--- src/rtl/ecg_pkg.sv ---
// Shared ECG sample-memory definitions: BRAM geometry and the port-A writer state encoding.
// Also imported by the port-B reader, so keep edits backward compatible.
package ecg_pkg;

    localparam int ECG_ADDR_W = 12;
    localparam int ECG_DATA_W = 32;
    localparam int ECG_DEPTH  = 1 << ECG_ADDR_W;
    localparam int ECG_CNT_W  = ECG_ADDR_W + 1;

    typedef enum logic [1:0] {
        ST_IDLE    = 2'd0,
        ST_CAPTURE = 2'd1,
        ST_FINISH  = 2'd2
    } ecg_state_t;

endpackage

--- src/rtl/ecg_bram_writer_if.sv ---
// Control, sample stream and BRAM port-A bundle of the ECG frame writer.
// master = the writer itself; slave = the surrounding system (acquisition source, BRAM, status).
interface ecg_bram_writer_if #(
    parameter int ADDR_W = ecg_pkg::ECG_ADDR_W,
    parameter int DATA_W = ecg_pkg::ECG_DATA_W
);

    logic              start;
    logic              abort;
    logic [DATA_W-1:0] sample;
    logic              sample_valid;
    logic              sample_ready;
    logic [ADDR_W-1:0] addra;
    logic [DATA_W-1:0] dina;
    logic              ena;
    logic              wea;
    logic              busy;
    logic              done;
    logic [ADDR_W:0]   count;
    logic              overrun;

    modport master (
        input  start, abort, sample, sample_valid,
        output sample_ready, addra, dina, ena, wea, busy, done, count, overrun
    );

    modport slave (
        output start, abort, sample, sample_valid,
        input  sample_ready, addra, dina, ena, wea, busy, done, count, overrun
    );

endinterface

--- src/rtl/ecg_bram_writer.sv ---
// Captures one frame of FRAME_LEN samples into BRAM port A at BASE_ADDR.. (mod 2^ADDR_W).
// Latency: sample accepted in cycle t is written (ena/wea) in t+1; done one cycle after FINISH.
// Backpressure: none possible upstream; samples offered while not capturing are dropped and flag overrun.
module ecg_bram_writer
    import ecg_pkg::*;
#(
    parameter int ADDR_W    = ECG_ADDR_W,
    parameter int DATA_W    = ECG_DATA_W,
    parameter int FRAME_LEN = 1 << ECG_ADDR_W,
    parameter int BASE_ADDR = 0
) (
    input  logic              clk,
    input  logic              rst,
    ecg_bram_writer_if.master bus
);

    localparam int                CNT_W    = ADDR_W + 1;
    localparam logic [CNT_W-1:0]  LAST_IDX = CNT_W'(FRAME_LEN - 1);
    localparam logic [ADDR_W-1:0] BASE     = ADDR_W'(BASE_ADDR);

    ecg_state_t        state_q;
    ecg_state_t        state_d;

    logic              ready_q;
    logic              busy_q;
    logic              done_q;
    logic              wea_q;
    logic [ADDR_W-1:0] addra_q;
    logic [DATA_W-1:0] dina_q;
    logic [CNT_W-1:0]  count_q;
    logic              overrun_q;
    logic              started_q;

    logic              start_frame;
    logic              accept;
    logic              last_accept;
    logic              drop;

    // count_q doubles as the write index: it equals the number of accepts so far.
    always_comb begin
        state_d     = state_q;
        start_frame = 1'b0;
        accept      = bus.sample_valid && ready_q;
        last_accept = accept && (count_q == LAST_IDX);
        drop        = bus.sample_valid && !ready_q && started_q;

        case (state_q)
            ST_IDLE: begin
                if (bus.start && !bus.abort) begin
                    start_frame = 1'b1;
                    state_d     = ST_CAPTURE;
                end
            end
            ST_CAPTURE: begin
                if (bus.abort) begin
                    state_d = ST_IDLE;
                end else if (last_accept) begin
                    state_d = ST_FINISH;
                end
            end
            ST_FINISH: begin
                state_d = ST_IDLE;
            end
            default: begin
                state_d = ST_IDLE;
            end
        endcase
    end

    always_ff @(posedge clk or posedge rst) begin
        if (rst) begin
            state_q   <= ST_IDLE;
            ready_q   <= 1'b0;
            busy_q    <= 1'b0;
            done_q    <= 1'b0;
            wea_q     <= 1'b0;
            addra_q   <= '0;
            dina_q    <= '0;
            count_q   <= '0;
            overrun_q <= 1'b0;
            started_q <= 1'b0;
        end else begin
            state_q <= state_d;
            ready_q <= (state_d == ST_CAPTURE);
            busy_q  <= (state_d != ST_IDLE);
            done_q  <= (state_q == ST_FINISH) && !bus.abort;
            wea_q   <= accept;

            // An accept in an abort cycle is still committed to memory.
            if (accept) begin
                addra_q <= BASE + count_q[ADDR_W-1:0];
                dina_q  <= bus.sample;
            end

            if (start_frame) begin
                count_q <= '0;
            end else if (accept) begin
                count_q <= count_q + 1'b1;
            end

            // A fresh frame clears a drop seen in the same cycle as its start.
            if (start_frame) begin
                overrun_q <= 1'b0;
                started_q <= 1'b1;
            end else if (drop) begin
                overrun_q <= 1'b1;
            end
        end
    end

    assign bus.sample_ready = ready_q;
    assign bus.busy         = busy_q;
    assign bus.done         = done_q;
    assign bus.ena          = wea_q;
    assign bus.wea          = wea_q;
    assign bus.addra        = addra_q;
    assign bus.dina         = dina_q;
    assign bus.count        = count_q;
    assign bus.overrun      = overrun_q;

endmodule

--- src/flat_wrapper.sv ---
// flat-port wrapper written by rule: the top's interface ports become plain ports
module ecg_bram_writer_flat import ecg_pkg::*;
#(
    parameter int ADDR_W    = ECG_ADDR_W,
    parameter int DATA_W    = ECG_DATA_W,
    parameter int FRAME_LEN = 1 << ECG_ADDR_W,
    parameter int BASE_ADDR = 0
)
  (clk, rst, bus_start, bus_abort, bus_sample, bus_sample_valid, bus_sample_ready, bus_addra, bus_dina, bus_ena, bus_wea, bus_busy, bus_done, bus_count, bus_overrun);
  ecg_bram_writer_if #(.ADDR_W(ADDR_W), .DATA_W(DATA_W)) bus_i ();
  input  logic clk;
  input  logic rst;
  input wire logic [$bits(bus_i.start)-1:0] bus_start;
  input wire logic [$bits(bus_i.abort)-1:0] bus_abort;
  input wire logic [$bits(bus_i.sample)-1:0] bus_sample;
  input wire logic [$bits(bus_i.sample_valid)-1:0] bus_sample_valid;
  output wire logic [$bits(bus_i.sample_ready)-1:0] bus_sample_ready;
  output wire logic [$bits(bus_i.addra)-1:0] bus_addra;
  output wire logic [$bits(bus_i.dina)-1:0] bus_dina;
  output wire logic [$bits(bus_i.ena)-1:0] bus_ena;
  output wire logic [$bits(bus_i.wea)-1:0] bus_wea;
  output wire logic [$bits(bus_i.busy)-1:0] bus_busy;
  output wire logic [$bits(bus_i.done)-1:0] bus_done;
  output wire logic [$bits(bus_i.count)-1:0] bus_count;
  output wire logic [$bits(bus_i.overrun)-1:0] bus_overrun;
  assign bus_i.start = bus_start;
  assign bus_i.abort = bus_abort;
  assign bus_i.sample = bus_sample;
  assign bus_i.sample_valid = bus_sample_valid;
  assign bus_sample_ready = bus_i.sample_ready;
  assign bus_addra = bus_i.addra;
  assign bus_dina = bus_i.dina;
  assign bus_ena = bus_i.ena;
  assign bus_wea = bus_i.wea;
  assign bus_busy = bus_i.busy;
  assign bus_done = bus_i.done;
  assign bus_count = bus_i.count;
  assign bus_overrun = bus_i.overrun;
  ecg_bram_writer #(.ADDR_W(ADDR_W), .DATA_W(DATA_W), .FRAME_LEN(FRAME_LEN), .BASE_ADDR(BASE_ADDR)) u_core (.clk(clk), .rst(rst), .bus(bus_i));
endmodule
--- config.mk ---
export PLATFORM = ihp-sg13g2
export DESIGN_NAME = ecg_bram_writer_flat
export DESIGN_NICKNAME = d
export VERILOG_FILES = /design/src/rtl/ecg_pkg.sv /design/src/rtl/ecg_bram_writer_if.sv /design/src/rtl/ecg_bram_writer.sv /design/src/flat_wrapper.sv
export SDC_FILE = /design/constraint.sdc
export NUM_CORES = 1
export LEC_CHECK = 0
export BUFFER_PORTS_ARGS = -buffer_cell sg13g2_buf_2
export CAP_MARGIN = 20
export CELL_PAD_IN_SITES_DETAIL_PLACEMENT = 0
export CELL_PAD_IN_SITES_GLOBAL_PLACEMENT = 1
export CORE_MARGIN = 20
export CORE_UTILIZATION = 41
export DETAILED_ROUTE_END_ITERATION = 6
export HOLD_SLACK_MARGIN = 0.06
export PLACE_DENSITY_LB_ADDON = 0.1
export SLEW_MARGIN = 5
export SYNTH_ARGS = -nofsm -noshare
export SYNTH_HDL_FRONTEND = slang
export SYNTH_SLANG_ARGS = --single-unit
--- constraint.sdc ---
create_clock -name clk -period 1.5 [get_ports clk]
set_input_delay 0.075 -clock clk [delete_from_list [all_inputs] [get_ports clk]]
set_output_delay 0.075 -clock clk [all_outputs]
set_load 0.01 [all_outputs]
--- ihp-sg13g2_excerpts/config.mk ---
# Some lines of ihp-sg13g2/config.mk
# A value set with ?= is a default, which the design's own settings replace.
export DONT_USE_CELLS += \
sg13g2_lgcp_1 \
sg13g2_sighold \
sg13g2_slgcp_1 \
sg13g2_dfrbp_2
export CORE_MARGIN ?= 17.5
export PLACE_DENSITY ?= 0.65
export MIN_ROUTING_LAYER    ?= Metal2
export MAX_ROUTING_LAYER    ?= Metal5
--- ihp-sg13g2_excerpts/tech.lef ---
# Some lines of ihp-sg13g2/lef/sg13g2_tech.lef
LAYER Metal1
  TYPE ROUTING ;
  DIRECTION HORIZONTAL ;
  PITCH 0.42 ;
  WIDTH 0.16 ;
END Metal1
LAYER Metal2
  TYPE ROUTING ;
  DIRECTION VERTICAL ;
  PITCH 0.48 ;
  WIDTH 0.20 ;
END Metal2
LAYER Metal3
  TYPE ROUTING ;
  DIRECTION HORIZONTAL ;
  PITCH 0.42 ;
  WIDTH 0.20 ;
END Metal3
LAYER Metal4
  TYPE ROUTING ;
  DIRECTION VERTICAL ;
  PITCH 0.48 ;
  WIDTH 0.20 ;
END Metal4
LAYER Metal5
  TYPE ROUTING ;
  DIRECTION HORIZONTAL ;
  PITCH 0.42 ;
  WIDTH 0.20 ;
END Metal5
# Some lines of ihp-sg13g2/lef/sg13g2_stdcell.lef
SITE CoreSite
  CLASS CORE ;
  SIZE 0.48 BY 3.78 ;
END CoreSite
--- ihp-sg13g2_excerpts/setRC.tcl ---
# Some lines of ihp-sg13g2/setRC.tcl
# Resistance in kohm and capacitance in pF, per um of wire. Final timing uses extracted values instead.
set_layer_rc -layer Metal2 -resistance 2.53519E-03 -capacitance 1.69121E-04
set_layer_rc -layer Metal3 -resistance 1.54329E-03 -capacitance 1.82832E-04
set_layer_rc -layer Metal4 -resistance 6.31424E-04 -capacitance 1.66454E-04
set_layer_rc -layer Metal5 -resistance 6.84051E-04 -capacitance 8.57431E-05
set_wire_rc -signal -resistance 2.07259E-03 -capacitance 1.73072E-04
set_wire_rc -clock -resistance 2.48603E-03 -capacitance 1.44812E-04
--- ihp-sg13g2_excerpts/cells.lib ---
/* Parts of the Liberty data used for synthesis and timing (excerpt, values as in the source). It
   holds, for a selection of cell families, the type with the most instances after synthesis of run
   1. Some cells of the worst setup path after layout of run 1 are included. Delay tables are given
   for some arcs of that path, cut to the rows and columns near its slews and loads. Other cells,
   attributes and tables are omitted. */
/* ihp-sg13g2/lib/sg13g2_stdcell_typ_1p20V_25C.lib */
library (sg13g2_stdcell_typ_1p20V_25C) {
  delay_model : table_lookup;
  capacitive_load_unit (1,pf);
  leakage_power_unit : "1pW";
  time_unit : "1ns";
  voltage_unit : "1V";
  input_threshold_pct_fall : 50;
  input_threshold_pct_rise : 50;
  nom_temperature : 25;
  nom_voltage : 1.2;
  output_threshold_pct_fall : 50;
  output_threshold_pct_rise : 50;
  slew_lower_threshold_pct_fall : 20;
  slew_lower_threshold_pct_rise : 20;
  slew_upper_threshold_pct_fall : 80;
  slew_upper_threshold_pct_rise : 80;
  operating_conditions (sg13g2_stdcell_typ_1p20V_25C) {
    process : 1;
    temperature : 25;
    voltage : 1.2;
  }
  lu_table_template (TIMING_DELAY_7x7ds1) {
    variable_1 : input_net_transition;
    variable_2 : total_output_net_capacitance;
  }
  cell (sg13g2_a21oi_1) {
    area : 9.072;
    cell_leakage_power : 114.477;
    pin (Y) {
      direction : "output";
      function : "!((A1*A2)+B1)";
    }
    pin (A1) {
      direction : "input";
      capacitance : 0.00301392;
      rise_capacitance : 0.00298592;
      fall_capacitance : 0.00304192;
    }
    pin (A2) {
      direction : "input";
      capacitance : 0.00304949;
      rise_capacitance : 0.00309582;
      fall_capacitance : 0.00300316;
    }
    pin (B1) {
      direction : "input";
      capacitance : 0.00287829;
      rise_capacitance : 0.0029488;
      fall_capacitance : 0.00280779;
    }
  }
  cell (sg13g2_buf_1) {
    area : 7.2576;
    pin (X) {
      direction : "output";
      function : "A";
      timing () {
        related_pin : "A";
        timing_sense : positive_unate;
        timing_type : combinational;
        cell_fall (TIMING_DELAY_7x7ds1) {
          index_1 ("0.0186, 0.0966, 0.174");
          index_2 ("0.0234, 0.039");
          values ( \
            "0.107891, 0.142774", \
            "0.142136, 0.177085", \
            "0.163464, 0.198522" \
          );
        }
      }
    }
    pin (A) {
      direction : "input";
      capacitance : 0.00226339;
      rise_capacitance : 0.00229273;
      fall_capacitance : 0.00223405;
    }
  }
  cell (sg13g2_dfrbpq_1) {
    area : 48.9888;
    cell_leakage_power : 510.516;
    pin (Q) {
      direction : "output";
      function : "IQ";
      timing () {
        related_pin : "CLK";
        timing_sense : non_unate;
        timing_type : rising_edge;
        cell_fall (TIMING_DELAY_7x7ds1) {
          index_1 ("0.0186, 0.0966, 0.174");
          index_2 ("0.001, 0.0234");
          values ( \
            "0.154285, 0.209118", \
            "0.191894, 0.246853", \
            "0.217177, 0.272107" \
          );
        }
      }
    }
    pin (CLK) {
      direction : "input";
      capacitance : 0.00276968;
      rise_capacitance : 0.00296935;
      fall_capacitance : 0.00253673;
    }
    pin (D) {
      direction : "input";
      capacitance : 0.00141962;
      rise_capacitance : 0.00140953;
      fall_capacitance : 0.00142972;
    }
    pin (RESET_B) {
      direction : "input";
      capacitance : 0.00508666;
      rise_capacitance : 0.00509659;
      fall_capacitance : 0.00507838;
    }
    ff (IQ,IQN) {
      clear : "RESET_B'";
      clocked_on : "CLK";
      next_state : "D";
    }
  }
  cell (sg13g2_mux2_1) {
    area : 18.144;
    cell_leakage_power : 246.339;
    pin (X) {
      direction : "output";
      function : "(!S*A0)+(S*A1)";
      timing () {
        related_pin : "A0";
        timing_sense : positive_unate;
        timing_type : combinational;
        cell_fall (TIMING_DELAY_7x7ds1) {
          index_1 ("0.0186, 0.0966");
          index_2 ("0.001, 0.0234, 0.039");
          values ( \
            "0.0971854, 0.171616, 0.209093", \
            "0.128783, 0.204304, 0.241968" \
          );
        }
      }
    }
    pin (A0) {
      direction : "input";
      capacitance : 0.00278055;
      rise_capacitance : 0.00282301;
      fall_capacitance : 0.00273808;
    }
    pin (A1) {
      direction : "input";
      capacitance : 0.00288461;
      rise_capacitance : 0.0029269;
      fall_capacitance : 0.00284232;
    }
    pin (S) {
      direction : "input";
      capacitance : 0.00505031;
      rise_capacitance : 0.00509659;
      fall_capacitance : 0.00500403;
    }
  }
  cell (sg13g2_nor2b_1) {
    area : 9.072;
    pin (Y) {
      direction : "output";
      function : "!(A+!B_N)";
      timing () {
        related_pin : "A";
        timing_sense : negative_unate;
        timing_type : combinational;
        cell_rise (TIMING_DELAY_7x7ds1) {
          index_1 ("0.0186, 0.0966, 0.174");
          index_2 ("0.0234, 0.039, 0.0648");
          values ( \
            "0.168088, 0.258256, 0.406608", \
            "0.20336, 0.293643, 0.442558", \
            "0.236802, 0.328509, 0.477004" \
          );
        }
      }
    }
    pin (A) {
      direction : "input";
      capacitance : 0.00292348;
      rise_capacitance : 0.00299738;
      fall_capacitance : 0.00284958;
    }
    pin (B_N) {
      direction : "input";
      capacitance : 0.00226593;
      rise_capacitance : 0.00229613;
      fall_capacitance : 0.00223574;
    }
  }
}
Cells and area after synthesis of run 1, for the excerpt's cell types
{"cell_type": "dfrbpq_1", "n": 64, "total_area_um2": 3135.3}
{"cell_type": "mux2_1", "n": 41, "total_area_um2": 743.9}
{"cell_type": "a21oi_1", "n": 16, "total_area_um2": 145.2}
{"cell_type": "buf_1", "n": 6, "total_area_um2": 43.5}
{"cell_type": "nor2b_1", "n": 2, "total_area_um2": 18.1}
{"cell_type": "other types (20)", "n": 81, "total_area_um2": 787.4}
{"cell_type": "all cells", "n": 210, "total_area_um2": 4873.5}

Worst setup path after layout of run 1, arc by arc
Extracted parasitics: loads include the wires, and delays are computed at the effective capacitance, not at the whole load.
{"block": "layout_path_start", "path_kind": "register -> register", "launch_clock_arrival_ns": 0.3238}
{"cell_type": "dfrbpq_1", "pins": "CLK to Q", "edges": "rise to fall", "input_wire_delay_ns": 0.0000, "in_slew_ns": 0.0304, "fanout": 5, "load_pF": 0.0210, "arc_delay_ns": 0.2088}
{"cell_type": "buf_1", "pins": "A to X", "edges": "fall to fall", "input_wire_delay_ns": 0.0002, "in_slew_ns": 0.0720, "fanout": 8, "load_pF": 0.0320, "arc_delay_ns": 0.1502}
{"cell_type": "nor2b_1", "pins": "A to Y", "edges": "fall to rise", "input_wire_delay_ns": 0.0004, "in_slew_ns": 0.1048, "fanout": 7, "load_pF": 0.0325, "arc_delay_ns": 0.2594}
{"cell_type": "buf_1", "pins": "A to X", "edges": "rise to rise", "input_wire_delay_ns": 0.0003, "in_slew_ns": 0.2792, "fanout": 6, "load_pF": 0.0268, "arc_delay_ns": 0.2016}
{"cell_type": "a21oi_1", "pins": "A2 to Y", "edges": "rise to fall", "input_wire_delay_ns": 0.0004, "in_slew_ns": 0.1165, "fanout": 1, "load_pF": 0.0037, "arc_delay_ns": 0.0902}
{"cell_type": "mux2_1", "pins": "A0 to X", "edges": "fall to fall", "input_wire_delay_ns": 0.0000, "in_slew_ns": 0.0845, "fanout": 1, "load_pF": 0.0038, "arc_delay_ns": 0.1334}
{"block": "layout_capture", "arrival_ns": 1.3686, "required_ns": 1.7064, "path_slack_ns": 0.3378}

==> results of run 1 <==
-- where the power goes --
part	switching [mW]	internal, mW
combinational	0.226	0.303
sequential	0.0870	2.57
clock	0.455	0.801
-- metal layers --
metal,vias to the layer above,wire length [microns],track usage (%)
Metal3,12,4788,10.67
Metal5,-,0,0
Metal1,1120,-,-
Metal4,0,47,0
Metal2,947,5637,16.08
-- per-stage QoR --
stage	utilization (%)	worst slack [ps]	total power [mW]	hold WS, ps
after floorplan	-	96.22	2.900	129.7
after global placement	50.33	368.2	3.152	227.9
after detailed placement	50.33	344.5	3.154	217.3
after CTS	58.87	334.8	4.482	246.1
after global routing	58.87	267.9	4.604	243.1
final	58.87	337.8	4.447	258.8
-- Yosys cell counts, drive strengths merged --
master / n
nor3: 5
buf: 11
mux2: 41
xnor2: 1
nand2: 11
or2: 2
a21oi: 16
nor2b: 2
or4: 1
or3: 2
xor2: 2
inv: 15
nand4: 6
o21ai: 14
and2: 1
nor4: 3
nor2: 5
dfrbpq: 64
nand3: 6
and4: 2
-- path summary, 6_finish.rpt --
| kind | endpoint | slack [ps] | from |
|---|---|---|---|
| worst min-delay path | u_core.bus.done | 260 | bus_abort |
| min in group asynchronous | u_core.bus.dina[7] | 420 | rst |
| worst max-delay path | u_core.bus.count[9] | 340 | u_core.state_q[0] |
| worst max register to register | u_core.bus.count[9] | 340 | u_core.state_q[0] |
| worst min register to register | u_core.bus.addra[8] | 280 | u_core.bus.addra[8] |
| max in group asynchronous | u_core.bus.addra[5] | 580 | rst |
-- registers in the layout, indices dropped and copies added (netlist names) --
register,flops
u_core.bus.dina,32
u_core.bus.count,13
u_core.bus.addra,12
u_core.state_q,2
u_core.bus.busy,1
u_core.bus.done,1
u_core.bus.ena,1
u_core.bus.overrun,1
u_core.started_q,1
-- kinds of logic after synthesis --
kind of cell              Yosys count  synth area share [%]
buffers and inverters              26                 4.840
muxes                              41                 15.26
xor gates and xnor gates            3                0.8935
DFF                                64                 64.33
and+or+nand+nor                    46                 9.084
AOI/OAI and AO/OA                  30                 5.585
-- layout by cell type (no fill, tap or decap), drive strengths merged, types with 3 or more instances in the layout --
| cell | instances |
|---|---|
| nor4 | 3 |
| buf | 138 |
| o21ai | 14 |
| dlygate4sd3 | 36 |
| nand3 | 6 |
| dfrbpq | 64 |
| nor2 | 5 |
| mux2 | 41 |
| nand4 | 6 |
| a21oi | 16 |
| nand2 | 11 |
| nor3 | 5 |
| inv | 15 |
-- area by class of cell --
type                       instances  share of cell area (%)
clock buffer                      17                   5.799
multi-input combinational        120                   22.23
timing repair buffer             157                   24.38
sequential                        64                   46.39
inverter                          15                   1.208
-- worst register-to-register path, stage delays in order, from the launching register on --
cell and delay [ps]:
dfrbpq_1 210, buf_1 150, nor2b_1 260, buf_1 200
a21oi_1 90, mux2_1 130
-- repair_timing --
action,CTS,global route
hold buffers,36,0
setup buffers,0,0
endpoints found under the hold margin,39,0
==> flow_metrics.py, run 1 <==
metrics = {
    "placed_design": {
        "dpl_cell_area_sq_um": 5779,
        "gp_congestion": 0.5134,
        "dp.cells": 320,
        "port_buffers": 99,
        "hpwl_microns": 7630,
    },
    "clocking": {
        "cts_buffer_depth": 2,
        "cts_tree": "built",
        "cts_root_buffer": "buf_4",
        "clock_latency_ps": 330,
        "path_clk_slew_ps": 30,
        "clock-sinks": 64,
        "ctsResizeCount": 0,
        "ctsHtreeMaxLevel": 4,
        "numCtsBuffers": 17,
    },
    "drt": {
        "routed_via_density": 5.574,
        "drt-initial-drc-count": 67,
        "vias": 2079,
        "wl_per_cell_microns": 28.08,
        "dr.pass1.iters": 4,
        "drc": 0,
        "wirelength_microns": 10470,
        "ant_nets": 0,
    },
    "critical_path": {
        "arrival_ps": 1370,
        "critical_path_cell_count": 5,
        "cp_data_required_time_ps": 1710,
        "r2r_cells": 5,
        "criticalPathCategory": "flip-flop to flip-flop",
        "cp_cell_sequence": "buf_1 > nor2b_1 > buf_1 > a21oi_1 > mux2_1",
        "worstPathMaxFanout": 8,
        "cpLargestDelayFamily": "buffers and inverters",
        "slowest_delay_ps": 260,
        "crit_top_cell": "buf_1",
        "cp_slowest_cell": "nor2b_1",
        "critPathBufInv": 2,
        "end_kind": "flip-flop",
        "worstSetupStartpointType": "flip-flop",
    },
    "global_routing": {
        "first_global_vias": 2300,
        "grt_pass1_wl_microns": 15600,
        "grt_start_max_net_pins": 17,
        "grtUsageTotal_pct": 6.530,
        "grt_overflow_total": 0,
        "grt_antenna_before_repair": 0,
    },
    "sta": {
        "drv_fanout": 1,
        "fmax_mhz": 860.4,
        "rsz0062_at_grt": "no",
        "hold_viol_final": 0,
        "max_slew_margin_pct": 85.96,
        "fin_skew_ps": 5.257,
        "period_needed_ps": 1162,
        "fin_crit_sh_pct": 77.48,
        "worst_slew_pin_slew_ps": 352.1,
        "setup_viol": 0,
        "finalSetupTns_ps": 0,
        "slew_viol_final": 0,
    },
    "finish": {
        "n_antenna_cell": 0,
        "area_growth_pct": 38.68,
        "final_layout_size_suffix_gt1_share_pct": 31.90,
        "fillers": 574,
        "finalInstanceArea_sq_um": 6759,
        "instances_no_fill": 373,
        "multi_input_area_sq_um": 1502,
        "nets": 412,
        "layout.area.seq_sq_um": 3135,
    },
    "yosys": {
        "yosys.area.top_type": "dfrbpq_1",
        "syn-cell-area_sq_um": 4873,
        "yosysTopAreaCellShare_pct": 64.33,
        "syn-num-nets": 247,
        "ys_ff_latch": 64,
        "yosysWarnings": 1,
        "yosysUniqueCellTypes": 25,
        "synthCells": 210,
        "synth_area_leaders": "dfrbpq_1 (64%), mux2_1 (15%), a21oi_1 (3.0%)",
        "avgSynthCellArea_sq_um": 23.21,
        "ys_seq_area_share_pct": 64.33,
    },
    "die": {
        "die_y_microns": 149.0,
        "core_sq_um": 11480,
        "rows": 28,
        "initial_core_util_pct": 42.45,
        "die_area_sq_um": 22210,
        "die_w_microns": 149.0,
        "num_io_pins": 100,
        "tapCellCount": 0,
    },
    "min_path": {
        "hold_path.class": "primary input to flip-flop",
        "worstHoldPathCells": 3,
    },
    "power": {
        "ir_drop_mv": 10.39,
        "power_density_nw_per_um2": 657.9,
        "p_leak_nw": 351.6,
    },
    "outcome": {
        "outcome": "finished with violations",
        "violations": "fanout limit",
    },
    "run": {
        "cap_violations": 0,
    },
}
Power figures use the tool's default switching activity.
==> run 2: changes to the inputs <==
--- a/config.mk
+++ b/config.mk
@@ -10,7 +10,7 @@
 export CELL_PAD_IN_SITES_DETAIL_PLACEMENT = 0
 export CELL_PAD_IN_SITES_GLOBAL_PLACEMENT = 1
 export CORE_MARGIN = 20
-export CORE_UTILIZATION = 41
+export CORE_UTILIZATION = 37
 export DETAILED_ROUTE_END_ITERATION = 6
 export HOLD_SLACK_MARGIN = 0.06
 export PLACE_DENSITY_LB_ADDON = 0.1
==> constraint.sdc (replaced) <==
create_clock -name clk -period 1 [get_ports clk]
set_input_delay 0.05 -clock clk [delete_from_list [all_inputs] [get_ports clk]]
set_output_delay 0.05 -clock clk [all_outputs]
set_load 0.01 [all_outputs]
==> flow_metrics.py, run 2 (synthesis results as in run 1) <==
metrics = {
    "finish": {
        "fillers": 685,
        "n_antenna_cell": 0,
        "mostFrequentLayoutCell": "buf_2",
        "finalInstanceArea_sq_um": 7165,
        "utilization_pct": 57.22,
        "instances_no_fill": 407,
        "nets": 431,
        "area_growth_pct": 47.02,
        "mostFrequentLayoutCells": "buf_2 (107), dfrbpq_1 (61), mux2_1 (41)",
        "largest_register_ffs": 32,
        "final_layout_size_suffix_gt1_share_pct": 34.40,
    },
    "critical_path": {
        "criticalPathCategory": "flip-flop to flip-flop",
        "worstPathMaxFanout": 7,
        "r2r_slack_ps": 70,
        "worstSetupStartpointType": "flip-flop",
        "end_kind": "flip-flop",
        "arrival_ps": 1140,
        "cp_data_required_time_ps": 1210,
    },
    "die": {
        "die_area_sq_um": 23950,
        "core_sq_um": 12520,
        "initial_core_util_pct": 38.92,
        "die_y_microns": 154.8,
        "tapCellCount": 0,
        "die_w_microns": 154.8,
        "rows": 29,
        "num_io_pins": 100,
    },
    "global_routing": {
        "first_global_vias": 2385,
        "grt_antenna_before_repair": 0,
        "grtUsageTotal_pct": 6.285,
        "grt_start_max_net_pins": 17,
        "grt_pass1_wl_microns": 16360,
        "grt_overflow_total": 0,
    },
    "power": {
        "p_leak_nw": 390.3,
        "power_density_nw_per_um2": 969.9,
        "ir_drop_mv": 13.43,
    },
    "drt": {
        "drt-initial-drc-count": 66,
        "wl_per_cell_microns": 26.37,
        "routed_via_density": 5.295,
        "dr.pass1.iters": 4,
        "drc": 0,
        "ant_nets": 0,
        "wirelength_microns": 10730,
        "vias": 2155,
    },
    "sta": {
        "fin_hold_ws_ps": 200.8,
        "fmax_mhz": 1073,
        "worst_slew_pin_slew_ps": 223.7,
        "drv_fanout": 1,
        "finalSetupTns_ps": 0,
        "fin_skew_ps": 6.086,
        "slew_viol_final": 0,
        "fin_crit_sh_pct": 93.23,
        "max_slew_margin_pct": 91.08,
        "period_needed_ps": 932.3,
        "setup_viol": 0,
        "rsz0062_at_grt": "no",
        "hold_viol_final": 0,
    },
    "clocking": {
        "clock-sinks": 64,
        "ctsHtreeMaxLevel": 4,
        "cts_root_buffer": "buf_4",
        "numCtsBuffers": 17,
        "path_clk_slew_ps": 30,
        "clock_latency_ps": 330,
        "cts_tree": "built",
        "cts_buffer_depth": 2,
    },
    "run": {
        "cap_violations": 0,
    },
    "placed_design": {
        "gp_congestion": 0.5355,
        "dp.cells": 338,
        "port_buffers": 99,
        "hpwl_microns": 7980,
        "dpl_cell_area_sq_um": 6055,
    },
    "min_path": {
        "hold_path.class": "primary input to flip-flop",
    },
    "outcome": {
        "violations": "fanout limit",
        "outcome": "finished with violations",
    },
}
run 2: cell count changes in the layout (fill, tap and decap cells not counted), sizes merged:
cell	before	now
buf	138	172
run 2: power breakdown:
group	total, mW	switching, mW	internal [mW]
clock	2.12	0.748	1.37
sequential	3.98	0.113	3.87
combinational	0.852	0.356	0.495
run 2: worst paths after layout:
kind / startpoint / endpoint / cells after the start
max: u_core.bus.count[4] / u_core.bus.count[12] / 3
min: bus_abort / u_core.bus.done / 3
max reg2reg: u_core.bus.count[4] / u_core.bus.count[12] / 3
min reg2reg: u_core.bus.addra[8] / u_core.bus.addra[8] / 2
max in group asynchronous: rst / u_core.bus.dina[19] / 5
min in group asynchronous: rst / u_core.bus.addra[2] / 3
run 2: repair_timing:
item | in CTS | in global routing
endpoints found under the setup margin | 0 | 6
resized for setup | 0 | 5
setup buffers | 0 | 1
hold buffers | 36 | 0
hold endpoints to repair | 43 | 0
run 2: per-layer routing:
metal | vias to the layer above | wire (microns) | track usage, %
Metal4 | 0 | 36 | 0
Metal5 | - | 0 | 0
Metal1 | 1169 | - | -
Metal3 | 6 | 4690 | 10.06
Metal2 | 980 | 6003 | 15.75
run 2: layout make-up:
| type | instances | area [sq um] | area share, % |
|---|---|---|---|
| clock buffer | 32 | 500.8 | 6.989 |
| inverter | 15 | 83.46 | 1.165 |
| multi-input combinational | 120 | 1513 | 21.12 |
| sequential | 64 | 3141 | 43.83 |
| timing repair buffer | 176 | 1927 | 26.89 |
run 2: stage by stage:
| step | worst slack [ps] | total power, mW |
|---|---|---|
| after global placement | 85.20 | 4.781 |
| after floorplan | 1.196 | 4.346 |
| after global routing | 1.622 | 7.219 |
| final | 67.71 | 6.949 |
| after detailed placement | 43.57 | 4.785 |
| after CTS | 29.26 | 7.013 |
run 2: worst max-delay path, stage by stage (launching register included):
cell and delay [ps]:
dfrbpq_1 240, nand4_1 160, nor4_2 210, mux2_1 200
